[src/rtl/system_top_entity_0_pkg.sv]
// Shared types, widths and program image for the single-issue echo processor.
package system_top_entity_0_pkg;

    localparam int unsigned DATA_W    = 16;
    localparam int unsigned PC_W      = 5;
    localparam int unsigned ROM_DEPTH = 32;

    typedef enum logic [2:0] {
        OpLdi,
        OpAdd,
        OpSub,
        OpIn,
        OpOut,
        OpJmp,
        OpJnv,
        OpHalt
    } opcode_e;

    typedef struct packed {
        opcode_e             op;
        logic [1:0]          rd;
        logic [1:0]          ra;
        logic [1:0]          rb;
        logic [DATA_W-1:0]   imm;
        logic [PC_W-1:0]     addr;
    } instr_t;

    // Register operand r goes in both rd and ra so one helper serves IN and OUT.
    function automatic instr_t ins(opcode_e op, logic [1:0] r, logic [DATA_W-1:0] imm,
                                   logic [PC_W-1:0] addr);
        instr_t i;
        i.op   = op;
        i.rd   = r;
        i.ra   = r;
        i.rb   = 2'd0;
        i.imm  = imm;
        i.addr = addr;
        return i;
    endfunction

    localparam instr_t ROM [ROM_DEPTH] = '{
        ins(OpLdi, 2'd1, 16'h0048, 5'd0), ins(OpOut, 2'd1, 16'h0000, 5'd0),
        ins(OpLdi, 2'd1, 16'h0065, 5'd0), ins(OpOut, 2'd1, 16'h0000, 5'd0),
        ins(OpLdi, 2'd1, 16'h006C, 5'd0), ins(OpOut, 2'd1, 16'h0000, 5'd0),
        ins(OpLdi, 2'd1, 16'h006C, 5'd0), ins(OpOut, 2'd1, 16'h0000, 5'd0),
        ins(OpLdi, 2'd1, 16'h006F, 5'd0), ins(OpOut, 2'd1, 16'h0000, 5'd0),
        ins(OpLdi, 2'd1, 16'h0020, 5'd0), ins(OpOut, 2'd1, 16'h0000, 5'd0),
        ins(OpLdi, 2'd1, 16'h0057, 5'd0), ins(OpOut, 2'd1, 16'h0000, 5'd0),
        ins(OpLdi, 2'd1, 16'h006F, 5'd0), ins(OpOut, 2'd1, 16'h0000, 5'd0),
        ins(OpLdi, 2'd1, 16'h0072, 5'd0), ins(OpOut, 2'd1, 16'h0000, 5'd0),
        ins(OpLdi, 2'd1, 16'h006C, 5'd0), ins(OpOut, 2'd1, 16'h0000, 5'd0),
        ins(OpLdi, 2'd1, 16'h0064, 5'd0), ins(OpOut, 2'd1, 16'h0000, 5'd0),
        ins(OpLdi, 2'd1, 16'h0021, 5'd0), ins(OpOut, 2'd1, 16'h0000, 5'd0),
        ins(OpIn,  2'd2, 16'h0000, 5'd0),
        ins(OpJnv, 2'd0, 16'h0000, 5'd24),
        ins(OpOut, 2'd2, 16'h0000, 5'd0),
        ins(OpJmp, 2'd0, 16'h0000, 5'd24),
        ins(OpHalt, 2'd0, 16'h0000, 5'd0), ins(OpHalt, 2'd0, 16'h0000, 5'd0),
        ins(OpHalt, 2'd0, 16'h0000, 5'd0), ins(OpHalt, 2'd0, 16'h0000, 5'd0)
    };

endpackage

[src/rtl/system_program_rom.sv]
// Combinational program ROM: returns the instruction record at the given PC.
module system_program_rom
    import system_top_entity_0_pkg::*;
(
    input  logic [PC_W-1:0] pc,
    output instr_t          instr
);

    assign instr = ROM[pc];

endmodule

[src/rtl/system_top_entity_0.sv]
// Single-issue processor: fetch from ROM, decode, 4-entry register file, V flag
// and registered 17-bit output port (bit 16 is a one-cycle valid strobe).
module system_top_entity_0
    import system_top_entity_0_pkg::*;
#(
    parameter int unsigned DATA_W = 16,
    parameter int unsigned PC_W   = 5
) (
    input  logic              system1000,
    input  logic              system1000_rst,
    input  logic [DATA_W:0]   eta_i1,
    output logic [DATA_W:0]   topLet_o
);

    logic [PC_W-1:0]   pc_q, pc_d;
    logic [DATA_W-1:0] regs_q [4];
    logic [DATA_W-1:0] regs_d [4];
    logic              v_q, v_d;
    logic [DATA_W:0]   out_q, out_d;
    instr_t            instr;

    system_program_rom u_rom (
        .pc    (pc_q),
        .instr (instr)
    );

    always_comb begin
        pc_d   = pc_q + PC_W'(1);
        regs_d = regs_q;
        v_d    = v_q;
        // Strobe drops every cycle; data holds the last value sent.
        out_d  = {1'b0, out_q[DATA_W-1:0]};
        case (instr.op)
            OpLdi:   regs_d[instr.rd] = instr.imm;
            OpAdd:   regs_d[instr.rd] = regs_q[instr.ra] + regs_q[instr.rb];
            OpSub:   regs_d[instr.rd] = regs_q[instr.ra] - regs_q[instr.rb];
            OpIn: begin
                regs_d[instr.rd] = eta_i1[DATA_W-1:0];
                v_d              = eta_i1[DATA_W];
            end
            OpOut:   out_d = {1'b1, regs_q[instr.ra]};
            OpJmp:   pc_d  = instr.addr;
            OpJnv: begin
                if (!v_q) pc_d = instr.addr;
            end
            OpHalt:  pc_d  = pc_q;
            default: ;
        endcase
    end

    always_ff @(posedge system1000) begin
        if (system1000_rst) begin
            pc_q   <= '0;
            regs_q <= '{default: '0};
            v_q    <= 1'b0;
            out_q  <= '0;
        end else begin
            pc_q   <= pc_d;
            regs_q <= regs_d;
            v_q    <= v_d;
            out_q  <= out_d;
        end
    end

    assign topLet_o = out_q;

endmodule

[config.mk]
export PLATFORM = asap7
export DESIGN_NAME = system_top_entity_0
export DESIGN_NICKNAME = d
export VERILOG_FILES = /design/src/rtl/system_top_entity_0_pkg.sv /design/src/rtl/system_program_rom.sv /design/src/rtl/system_top_entity_0.sv
export SDC_FILE = /design/constraint.sdc
export NUM_CORES = 1
export LEC_CHECK = 0
export BUFFER_PORTS_ARGS = -buffer_cell BUFx2_ASAP7_75t_R
export CAP_MARGIN = 20
export CORE_UTILIZATION = 56
export CORNER = BC
export CTS_CLUSTER_DIAMETER = 15
export CTS_CLUSTER_SIZE = 30
export DETAILED_ROUTE_END_ITERATION = 6
export PLACE_DENSITY_LB_ADDON = 0.12
export SYNTH_ARGS = -nofsm -noshare
export SYNTH_HDL_FRONTEND = slang
export SYNTH_SLANG_ARGS = --single-unit
[constraint.sdc]
# times in ps, capacitances in fF
create_clock -name system1000 -period 220 [get_ports system1000]
set_input_delay 11 -clock system1000 [delete_from_list [all_inputs] [get_ports system1000]]
set_output_delay 11 -clock system1000 [all_outputs]
set_load 1 [all_outputs]
# ---- Yosys cells after proc, flatten, opt, wreduce, memory -nomap -nowiden
# Memories as Yosys holds them, arrays and structs flattened.
# Index checks and enable logic that the tools add are counted.
dict set report op_classes {
  n_bitwise 4
  n_eq_ne 7
  n_mul 0
  n_shift 0
  muxes 18
  reduce_logical 3
  magnitude_cmp 5
  add_sub_neg 3
  div_mod_pow 0
}
# op count
set ops {}
lappend ops {{64-bit bitwise mux} 4}
lappend ops {{64-bit one-hot mux with 4 select lines} 1}
lappend ops {{16-bit 2-to-1 mux} 5}
lappend ops {{16-bit binary-select mux with 2-bit select} 2}
lappend ops {{30-bit 2-to-1 mux} 2}
lappend ops {{16-bit demux with 2-bit select} 1}
lappend ops {{17-bit 2-to-1 mux} 1}
lappend ops {{16-bit adder} 1}
lappend ops {{16-bit subtractor} 1}
lappend ops {{5-bit one-hot mux with 3 select lines} 1}
lappend ops {{3-bit == test (second input constant)} 4}
lappend ops {{3-bit >= comparator (second input constant)} 3}
lappend ops {{2-bit inverter with 3-bit output} 3}
lappend ops {{3-bit by 2-bit == test with 1-bit output (second input constant)} 2}
lappend ops {{6-bit >= comparator (second input constant)} 1}
lappend ops {{5-bit inverter with 6-bit output} 1}
lappend ops {{5-bit by 1-bit adder with 5-bit output (second input constant)} 1}
lappend ops {{5-bit 2-to-1 mux} 1}
lappend ops {{4-bit nonzero test} 1}
lappend ops {{3-bit by 1-bit == test with 1-bit output (second input constant)} 1}
lappend ops {{3-bit logical NOT} 1}
lappend ops {{3-bit by 1-bit less-than comparator with 1-bit output (second input constant)} 1}
lappend ops {{1-bit logical AND} 1}
dict set report word_totals {
  mem_bits_ro 960
  ff_bits 87
  n_memories 1
  ram_bits 0
  latchBits 0
}
# memory depth width read_ports rd_clocked_by_memory_dff wr line_no
set mem_list {}
lappend mem_list {{(no name shown)} 32 30 1 0 0 system_program_rom.sv:9} ;# assign instr = ROM[pc];

# ---- Logic depth before layout (Yosys ltp)
# Gate-level depths: netlist of run 1.
dict set report logic_depth {
  ltp_word 11
  mapped_depth 8
  mapped_depth_nobuf 4
}

# ---- Modules after synthesis
# Synthesis of run 1 repeated with hierarchy kept, for this count alone.
dict set report unflattened {
  hier_cells 1364
  area_unflattened_um2 160.088
}
# module cells_each area_per_inst_um2 n_inst
set by_module_without_submodules {}
lappend by_module_without_submodules {system_top_entity_0 1301 154.271 1}
lappend by_module_without_submodules {system_program_rom 63 5.817 1}

# ---- Worst setup path after synthesis of run 1
# OpenSTA, ideal clock, no wires.
dict set report synth_path {
  path_kind {reg-to-reg}
  start {register pc_q[3]}
  end {register regs_q[16] (netlist name)}
  setup_slack_ps 38.7
  required_time_ps 204.8
  setup_ps 15.2
  synth_period_minus_slack_ps 181.3
  arrival_time_ps 166.1
  path_stages_with_launch 9
  cell_sequence {DFFHQNx1 -> BUFx6f -> OR2x2 -> BUFx6f -> OR3x1 -> BUFx6f -> BUFx6f -> NAND2x1 -> OA211x2}
}
dict set report synth_between {
  elab_chain_len 11
  word_cells_on_any_way 30
  classes_between {add/sub (2); order compare (2); eq/ne (3); mux (15); bitwise (4); reduce/logical (3); memory (1)}
}
# item line_no
set synth_rtl {}
lappend synth_rtl {{from (decl)} system_top_entity_0.sv:15} ;# logic [PC_W-1:0] pc_q, pc_d;
lappend synth_rtl {{from (signal assigned)} system_top_entity_0.sv:58} ;# pc_q <= pc_d;
lappend synth_rtl {{5-bit inverter with 6-bit output (not written as such) (*)} system_program_rom.sv:9}
lappend synth_rtl {{memory 32 x 30 bit (*)} n/a}
lappend synth_rtl {{30-bit 2-to-1 mux (not written as such) (*) (2 in a row)} system_program_rom.sv:9}
lappend synth_rtl {{2-bit inverter with 3-bit output (on tied branches)} {system_top_entity_0.sv:35, system_top_entity_0.sv:36, system_top_entity_0.sv:34}}
lappend synth_rtl {{16-bit binary-select mux with 2-bit select (tied with other cells)} {system_top_entity_0.sv:35, system_top_entity_0.sv:36}}
lappend synth_rtl {{16-bit 2-to-1 mux (not written as such) / 1-bit logical AND (equally long branches)} {system_top_entity_0.sv:35, system_top_entity_0.sv:36, system_top_entity_0.sv:34}}
lappend synth_rtl {{16-bit 2-to-1 mux (on tied branches)} {system_top_entity_0.sv:35, system_top_entity_0.sv:36, system_top_entity_0.sv:34}}
lappend synth_rtl {{16-bit subtractor (tied with other cells)} system_top_entity_0.sv:36} ;# OpSub: regs_d[instr.rd] = regs_q[instr.ra] - regs_q[instr.rb];
lappend synth_rtl {{64-bit bitwise mux (on tied branches)} n/a}
lappend synth_rtl {{64-bit one-hot mux with 4 select lines} system_top_entity_0.sv:33} ;# case (instr.op)
lappend synth_rtl {{to (signal assigned)} system_top_entity_0.sv:59} ;# regs_q <= regs_d;
lappend synth_rtl {{to (decl)} system_top_entity_0.sv:16} ;# logic [DATA_W-1:0] regs_q [4];
# Mark *: on every way between the ends. The rest lies on a longest branch, timed or not. The select of a mux whose other input is x is not followed.
# A chain may end at the register's enable or synchronous reset.

# ---- Worst setup path in the final report of run 1
dict set report layout_path {
  start {register pc_q[3]}
  end {register regs_q[23] (netlist name)}
}
# Same word-level chain as after synthesis.

==> results.json, run 1 <==
{
  "hold_violations": 0,
  "rows": 29,
  "ioPinCount": 36,
  "grt_pass1_vias": 2351,
  "regToRegSetupSlack_ps": 37,
  "fmax_mhz": 5451,
  "status": "complete, no violations",
  "crit_path_max_fanout": 34,
  "drtPass1Iterations": 3,
  "grt_pass1_wl_um": 1065,
  "synth_warnings": 1,
  "slowest_stage": "DFFHQNx1",
  "vdd_drop_max_mv": 3.931,
  "ant_nets": 0,
  "min_path_cells": 4,
  "cts_root_buffer": "BUFx2",
  "antenna_cells": 0,
  "syn_area_um2": 36.54,
  "hold_path_class": "in2reg",
  "crit_type": "reg2reg",
  "clockBufferDepth": 2,
  "path_cells": "OR2x2 > OR3x1 > BUFx3 > NAND2x1 > OA211x2",
  "fin_skew_ps": 4.159,
  "portBuffers": 35,
  "ys_types": 28,
  "final_common_cell": "BUFx2",
  "grt_max_degree": 35,
  "p_leak_nw": 24.08,
  "fp.dieH_um": 10.08,
  "syn_avg_cell_area_um2": 0.1395,
  "p_per_area_mw_per_mm2": 16310,
  "slew_headroom_pct": 67.56,
  "cts_setup_buffers": 0,
  "nNetsFinal": 341,
  "ctsResizeCount": 0,
  "syn_nets": 281,
  "synth-main-ff-cell": "DFFHQNx1",
  "cts_hold_buf": 34,
  "fin_tns_setup_ps": 0,
  "mostFrequentLayoutCells": "BUFx2, DFFHQNx1, INVx1",
  "ys_ff_latch": 55,
  "period_needed_ps": 183.5,
  "startpoint_type": "flop",
  "finalWirelength_um": 645,
  "tightest_slew_ps": 103.8,
  "cp.arrival_ps": 218,
  "fillerInstances": 365,
  "reg2reg_depth": 5,
  "hp-start": "eta_i1[12]",
  "clk_pin_slew_ps": 37,
  "die_area_um2": 101.5,
  "synthCells": 262,
  "placed_cell_area_um2": 39.07,
  "vias": 2477,
  "gp_congestion": 0.4930,
  "drtIter0Drc": 66,
  "cts.htree.levels": 2,
  "drc": 0,
  "coreArea_um2": 63.00,
  "areaGrowthSynthToFinish_pct": 16.04,
  "routedWlPerCell_um": 1.693,
  "start_util_pct": 58.00,
  "seq_area_frac_synth_pct": 43.89,
  "r2r-start": "pc_q[3]$_SDFFE_PP0N_",
  "cts_tree": "built",
  "cts_sinks": 55,
  "overflow": 0,
  "critPathLaunch": "pc_q[3]$_SDFFE_PP0N_",
  "end_kind": "flop",
  "yosys.area.top_type_share_pct": 43.89,
  "design_area_um2": 42.40,
  "slew_viol_final": 0,
  "cp_slowest_stage_delay_ps": 43,
  "period_share_pct": 83.39,
  "track_usage_pct": 8.257,
  "synth_top_area_cell": "DFFHQNx1",
  "max_cap_viol_count": 0,
  "clock_latency_ps": 43,
  "cts_buffers": 5,
  "layout-drive-gt1-share_pct": 44.27,
  "viasPerCell": 6.501,
  "fp.dieW_um": 10.08,
  "async_flop_share_pct": 0,
  "setup_viol": 0,
  "cp_data_required_time_ps": 254,
  "rsz0062_at_grt": "no",
  "hpwlAfterDp_um": 431.1,
  "synth.area.top_cells": "DFFHQNx1, AOI211x1, AO32x1"
}
[routing by layer]
layer / vias to the layer above / track usage [%] / wire, um / part of all wire (%)
M2: 1300 / 17.68 / 237 / 37
M5: 0 / 3.001 / 29 / 4.5
M1: 1024 / - / - / -
M6: 0 / 0 / 0 / 0
M7: - / 0 / 0 / 0
M3: 117 / 17.29 / 337 / 52
M4: 36 / 2.068 / 39 / 6.0
[Yosys cell counts (all sizes together), types with 2 or more instances]
library cell,number
AND2,21
AND4,2
AO21,6
AO221,2
AO32,20
AOI21,2
AOI211,17
BUF,27
DFFHQN,55
INV,30
NAND2,20
NOR2,14
OA21,6
OA211,19
OAI21,2
OR2,3
OR3,7
XNOR2,3
[metrics by stage]
step / util, % / power, mW / setup WS [ps] / hold WS, ps / std cells
6_report: 67.30 / 0.6916 / 36.54 / 7.962 / 381
3_5_place_dp: 62.02 / 0.4968 / 35.79 / 33.51 / 338
5_1_grt: 67.30 / 0.7103 / 29.26 / 5.687 / 381
3_3_place_gp: 62.02 / 0.4964 / 39.45 / 33.49 / 338
4_1_cts: 67.18 / 0.6924 / 36.38 / 0.7619 / 380
2_1_floorplan: - / 0.4779 / 38.70 / 22.08 / 262
[cells by family after synthesis]
logic type	synth area share (%)
compound gates	27.06
simple gates	16.64
xor+xnor	1.756
buf+inv	10.65
flops	43.89
[report_power, final]
part           switching [mW]  internal, mW
logic                  0.0477        0.0498
clock network           0.126        0.0698
registers             0.00821         0.391
total                   0.181         0.510
[sequential cells by signal, indices dropped and copies added (netlist names)]
| name | count |
|---|---|
| regs_q | 32 |
| v_q | 1 |
| pc_q | 5 |
| topLet_o | 17 |
[path summary, 6_finish.rpt]
check | to
worst max-delay path | regs_q[23]$_SDFFE_PP0P_
worst min-delay path | regs_q[28]$_SDFFE_PP0P_
worst max register to register | regs_q[23]$_SDFFE_PP0P_
worst min register to register | regs_q[47]$_SDFFE_PP0P_
[final cells by class]
type | count | area (um2) | share of cell area [%]
Timing Repair Buffer | 80 | 5.978 | 14.10
Clock inverter | 2 | 0.1750 | 0.4127
Sequential cell | 55 | 16.04 | 37.83
Tap cell | 58 | 1.691 | 3.989
Inverter | 30 | 1.312 | 3.095
Multi-Input combinational cell | 150 | 16.61 | 39.17
Clock buffer | 6 | 0.5978 | 1.410
[worst max-delay path: cells and delay by family, from the launching register on]
family,cells,cell delay (ps)
DFF,1,43
buffers and inverters,1,34
AOI/OAI and AO/OA,1,21
and+or+nand+nor,3,68
Power figures use the tool's default switching activity.
==> inputs of run 2 (changes only) <==
==> constraint.sdc (replaced) <==
# times in ps, capacitances in fF
create_clock -name system1000 -period 170 [get_ports system1000]
set_input_delay 8.5 -clock system1000 [delete_from_list [all_inputs] [get_ports system1000]]
set_output_delay 8.5 -clock system1000 [all_outputs]
set_load 1 [all_outputs]
==> run 2 against run 1 <==
Compared with the run above: total power increased by 38%; die area unchanged; cell area increased by 3.5%; register-to-register slack got worse by 30 ps; critical endpoint is now regs_q[47]$_SDFFE_PP0P_; clock-buffer cell count increased by 1; cell count increased by 2.4%; clock power increased by 56%; non-clock buffer count increased by 9; critical path depth unchanged; first-iteration DRC count decreased by 7.6%; global-route usage increased by 0.62 points.
==> results.json, run 2 (synthesized netlist as in run 1, its figures left out) <==
{
  "reg2reg_depth": 5,
  "grt_pass1_vias": 2493,
  "ioPinCount": 36,
  "start_util_pct": 58.00,
  "drtPass1Iterations": 4,
  "areaGrowthSynthToFinish_pct": 20.07,
  "p_leak_nw": 25.67,
  "die_area_um2": 101.5,
  "top_register": "regs_q",
  "hold_violations": 0,
  "gp_congestion": 0.5224,
  "antenna_cells": 0,
  "cts.htree.levels": 2,
  "setup_viol": 0,
  "fillerInstances": 330,
  "vias": 2545,
  "grt_max_degree": 22,
  "grt_pass1_wl_um": 1141,
  "overflow": 0,
  "dp_slack_ps": 8.171,
  "placed_cell_area_um2": 40.10,
  "p_total_mw": 0.9551,
  "cp.arrival_ps": 196,
  "final_cells": 390,
  "clock_latency_ps": 44,
  "max_cap_viol_count": 0,
  "final_common_cell": "BUFx2",
  "period_share_pct": 95.95,
  "layout_setup_ws_ps": 6.892,
  "fin_tns_setup_ps": 0,
  "coreArea_um2": 63.00,
  "crit_type": "reg2reg",
  "cts_setup_buffers": 0,
  "viasPerCell": 6.526,
  "rsz0062_at_grt": "no",
  "end_kind": "flop",
  "slew_viol_final": 0,
  "clockBufferDepth": 2,
  "largest_reg_flops": 32,
  "finish.utilization_pct": 69.64,
  "drtIter0Drc": 61,
  "cp_data_required_time_ps": 203,
  "drc": 0,
  "finalWirelength_um": 682,
  "fmax_mhz": 6131,
  "hpwlAfterDp_um": 457.7,
  "fin_skew_ps": 4.421,
  "fp.dieW_um": 10.08,
  "status": "complete, no violations",
  "cts_root_buffer": "BUFx2",
  "cts_tree": "built",
  "mostFrequentLayoutCells": "BUFx2, DFFHQNx1, INVx1",
  "layout-drive-gt1-share_pct": 46.69,
  "tightest_slew_ps": 59.33,
  "ant_nets": 0,
  "p_per_area_mw_per_mm2": 21770,
  "hold_slack_ps": 4.258,
  "track_usage_pct": 8.873,
  "min_path_cells": 4,
  "rows": 29,
  "slew_headroom_pct": 81.46,
  "clk_pin_slew_ps": 39,
  "nNetsFinal": 350,
  "dp.cells": 345,
  "portBuffers": 35,
  "fp.dieH_um": 10.08,
  "startpoint_type": "flop",
  "cts_buffers": 5,
  "crit_path_max_fanout": 18,
  "hold_path_class": "in2reg",
  "vdd_drop_max_mv": 8.853,
  "routedWlPerCell_um": 1.749,
  "design_area_um2": 43.87,
  "period_needed_ps": 163.1,
  "cts_sinks": 55
}
[run 2: power breakdown]
| group | switching [mW] | total [mW] | internal [mW] |
|---|---|---|---|
| Sequential | 0.0108 | 0.516 | 0.506 |
| Clock | 0.166 | 0.305 | 0.139 |
| Combinational | 0.0631 | 0.134 | 0.0707 |
| Total | 0.240 | 0.955 | 0.715 |
[run 2: area by class of cell]
class,instances,area (um2),share of cell area (%)
clock buffers,7,0.9185,2.094
clock inverters,1,0.1021,0.2326
inverters,30,1.312,2.991
multi-input cells,150,16.78,38.25
flip-flops and latches,55,16.04,36.56
well taps,58,1.691,3.855
repair buffers,89,7.028,16.02
[run 2: metal layers]
layer | up-vias | global-route usage, % | wire length (um)
M5 | 0 | 3.297 | 33
M3 | 103 | 19.61 | 368
M6 | 0 | 0 | 0
M7 | - | 0 | 0
M4 | 34 | 2.028 | 39
M2 | 1366 | 17.90 | 240
M1 | 1042 | - | -
[run 2: worst paths after layout]
check,from,slack [ps],end
worst min-delay path,eta_i1[7],4,regs_q[23]$_SDFFE_PP0P_
worst min register to register,regs_q[40]$_SDFFE_PP0P_,39,regs_q[40]$_SDFFE_PP0P_
worst max register to register,pc_q[3]$_SDFFE_PP0N_,7,regs_q[47]$_SDFFE_PP0P_
worst max-delay path,pc_q[3]$_SDFFE_PP0N_,7,regs_q[47]$_SDFFE_PP0P_
[run 2: repair_timing]
item,CTS,global route
setup endpoints to repair,0,16
hold buffers,37,0
resized for setup,0,1
hold endpoints to repair,19,0
[run 2: worst max-delay path, stage by stage (launching register included)]
cell and delay, ps:
DFFHQNx1 48, OR2x2 23, BUFx3 23, AO21x1 21
BUFx3 22, NOR2x1 10
==> inputs of run 3 (changes only) <==
--- a/config.mk
+++ b/config.mk
@@ -10,9 +10,8 @@
 export CORE_UTILIZATION = 56
 export CORNER = BC
 export CTS_CLUSTER_DIAMETER = 15
-export CTS_CLUSTER_SIZE = 30
 export DETAILED_ROUTE_END_ITERATION = 6
-export PLACE_DENSITY_LB_ADDON = 0.12
+export PLACE_DENSITY = 0.79
 export SYNTH_ARGS = -nofsm -noshare
 export SYNTH_HDL_FRONTEND = slang
 export SYNTH_SLANG_ARGS = --single-unit
==> run 3 against run 2 <==
Compared with the run above: non-clock buffer count increased by 2; sequential power about the same; combinational power about the same; critical endpoint is now regs_q[25]$_SDFFE_PP0P_; clock skew increased by 0.99 ps; register-to-register slack got worse by 2 ps; clock-buffer cell count unchanged; clock power increased by 12%.
==> results.json, run 3 (synthesized netlist as in run 1, its figures left out) <==
{
  "p_seq_share_pct": 52.1,
  "ioPinCount": 36,
  "p_leak_nw": 26.99,
  "grt_max_degree": 35,
  "grt_pass1_wl_um": 1084,
  "cp_data_required_time_ps": 207,
  "drtIter0Drc": 86,
  "startpoint_type": "flop",
  "hold_slack_ps": 3.482,
  "layout-drive-gt1-share_pct": 48.36,
  "fin_tns_setup_ps": 0,
  "final_common_cell": "BUFx2",
  "areaGrowthSynthToFinish_pct": 22.71,
  "crit_type": "reg2reg",
  "finalWirelength_um": 687,
  "die_area_um2": 101.5,
  "track_usage_pct": 8.378,
  "clk_pin_slew_ps": 40,
  "sw_frac_of_total_pct": 25.07,
  "hpwlAfterDp_um": 451.1,
  "mostFrequentLayoutCells": "BUFx2, DFFHQNx1, INVx1",
  "reg2reg_depth": 5,
  "r2r-start": "pc_q[4]$_SDFFE_PP0N_",
  "period_share_pct": 97.21,
  "hold_path_class": "in2reg",
  "largest_reg_flops": 32,
  "clockBufferDepth": 2,
  "fmax_mhz": 6051,
  "endpoint": "regs_q[25]$_SDFFE_PP0P_",
  "ant_nets": 0,
  "cp_slowest_stage_delay_ps": 48,
  "gp_congestion": 0.5178,
  "vdd_drop_max_mv": 7.441,
  "vias": 2588,
  "p_per_area_mw_per_mm2": 22090,
  "nNetsFinal": 353,
  "cts_tree": "built",
  "grt_pass1_vias": 2493,
  "start_util_pct": 58.00,
  "crit_path_max_fanout": 10,
  "antenna_cells": 0,
  "cts_root_buffer": "BUFx2",
  "top_register": "regs_q",
  "viasPerCell": 6.585,
  "setup_viol": 0,
  "dp_slack_ps": -0.09609,
  "drt-m2-wl_um": 237,
  "period_needed_ps": 165.3,
  "cts.htree.levels": 2,
  "regToRegSetupSlack_ps": 5,
  "coreArea_um2": 63.00,
  "p_switching_mw": 0.2483,
  "tightest_slew_ps": 92.24,
  "hold_violations": 0,
  "rows": 29,
  "drc": 0,
  "slowest_stage": "DFFHQNx1",
  "critPathLaunch": "pc_q[4]$_SDFFE_PP0N_",
  "cts_buffers": 5,
  "drtPass1Iterations": 3,
  "slew_viol_final": 0,
  "path_cells": "OR2x6 > OR3x2 > BUFx10 > NAND2x1 > OA211x2",
  "wl_m4_um": 44,
  "routedWlPerCell_um": 1.748,
  "slew_headroom_pct": 71.17,
  "fp.dieW_um": 10.08,
  "clkPwrFrac_pct": 34.6,
  "cts_sinks": 55,
  "rr_endpoint": "regs_q[25]$_SDFFE_PP0P_",
  "max_cap_viol_count": 0,
  "p_int_mw": 0.7422,
  "p_total_mw": 0.9905,
  "combPwrFrac_pct": 13.3,
  "cp.arrival_ps": 202,
  "layout_setup_ws_ps": 4.738,
  "dr_wl_m3_um": 380,
  "status": "complete, no violations",
  "end_kind": "flop",
  "fin_skew_ps": 5.408,
  "clock_latency_ps": 45,
  "portBuffers": 35,
  "fp.dieH_um": 10.08,
  "overflow": 0
}
## run 3: changes by cell type in the layout (fill, tap and decap cells not counted), sizes merged
| cell | before | now |
|---|---|---|
| INV | 31 | 30 |
| OA21 | 6 | 7 |
| CKINVDC | 0 | 1 |
| BUF | 96 | 98 |
## run 3: worst min path at each step
stage | depth (start not counted) | endpoint | startpoint
2_1_floorplan | 1 | regs_q[18]$_SDFFE_PP0P_ | eta_i1[2]
3_3_place_gp | 2 | regs_q[28]$_SDFFE_PP0P_ | eta_i1[12]
3_5_place_dp | 2 | regs_q[31]$_SDFFE_PP0P_ | eta_i1[15]
4_1_cts | 4 | regs_q[17]$_SDFFE_PP0P_ | eta_i1[1]
5_1_grt | 4 | regs_q[29]$_SDFFE_PP0P_ | eta_i1[13]
6_report | 4 | regs_q[29]$_SDFFE_PP0P_ | eta_i1[13]
## run 3: what timing repair did
item / in CTS / in global routing
setup endpoints to repair: 24 / 21
hold endpoints to repair: 24 / 0
hold buffers: 35 / 0
cloned: 0 / 3
gates resized for setup: 4 / 6
pin swaps: 0 / 2
setup buffers: 1 / 2
## run 3: cell type report
class / instances / area [um2]
Fill cell: 308 / 18.17
Multi-Input combinational cell: 151 / 17.16
Sequential cell: 55 / 16.04
Timing Repair Buffer: 91 / 7.246
Tap cell: 58 / 1.691
Inverter: 30 / 1.312
Clock buffer: 7 / 1.035
Clock inverter: 1 / 0.3499
## run 3: power by group through the flow
stage,clock (mW),sequential [mW],combinational [mW]
final,0.342,0.516,0.132
after CTS,0.341,0.516,0.131
after global placement,0,0.534,0.112
after global routing,0.354,0.518,0.139
after floorplan,0,0.533,0.0856
after detailed placement,0,0.534,0.112
## run 3: critical path: cells and delay by family, from the launching register on
kind / cells / cell delay, ps
AOI/OAI and AO/OA: 1 / 20
and+or+nand+nor: 3 / 63
DFF: 1 / 48
buffers and inverters: 1 / 21
## run 3: per-layer routing
metal	part of all wire, %	vias to the layer above	GRT usage (%)
M1	-	1050	-
M2	34	1374	16.48
M3	55	127	18.64
M4	6.4	37	2.068
M5	3.6	0	3.254
M6	0	0	0
M7	0	-	0
## run 3: per-stage QoR
| stage | area [um2] | std cells | utilization, % |
|---|---|---|---|
| CTS | 44.09 | 388 | 69.98 |
| global route | 44.83 | 393 | 71.16 |
| floorplan | 36.77 | 262 | - |
| finish | 44.83 | 393 | 71.16 |
| global placement | 39.83 | 344 | 63.23 |
| detailed placement | 39.83 | 344 | 63.23 |
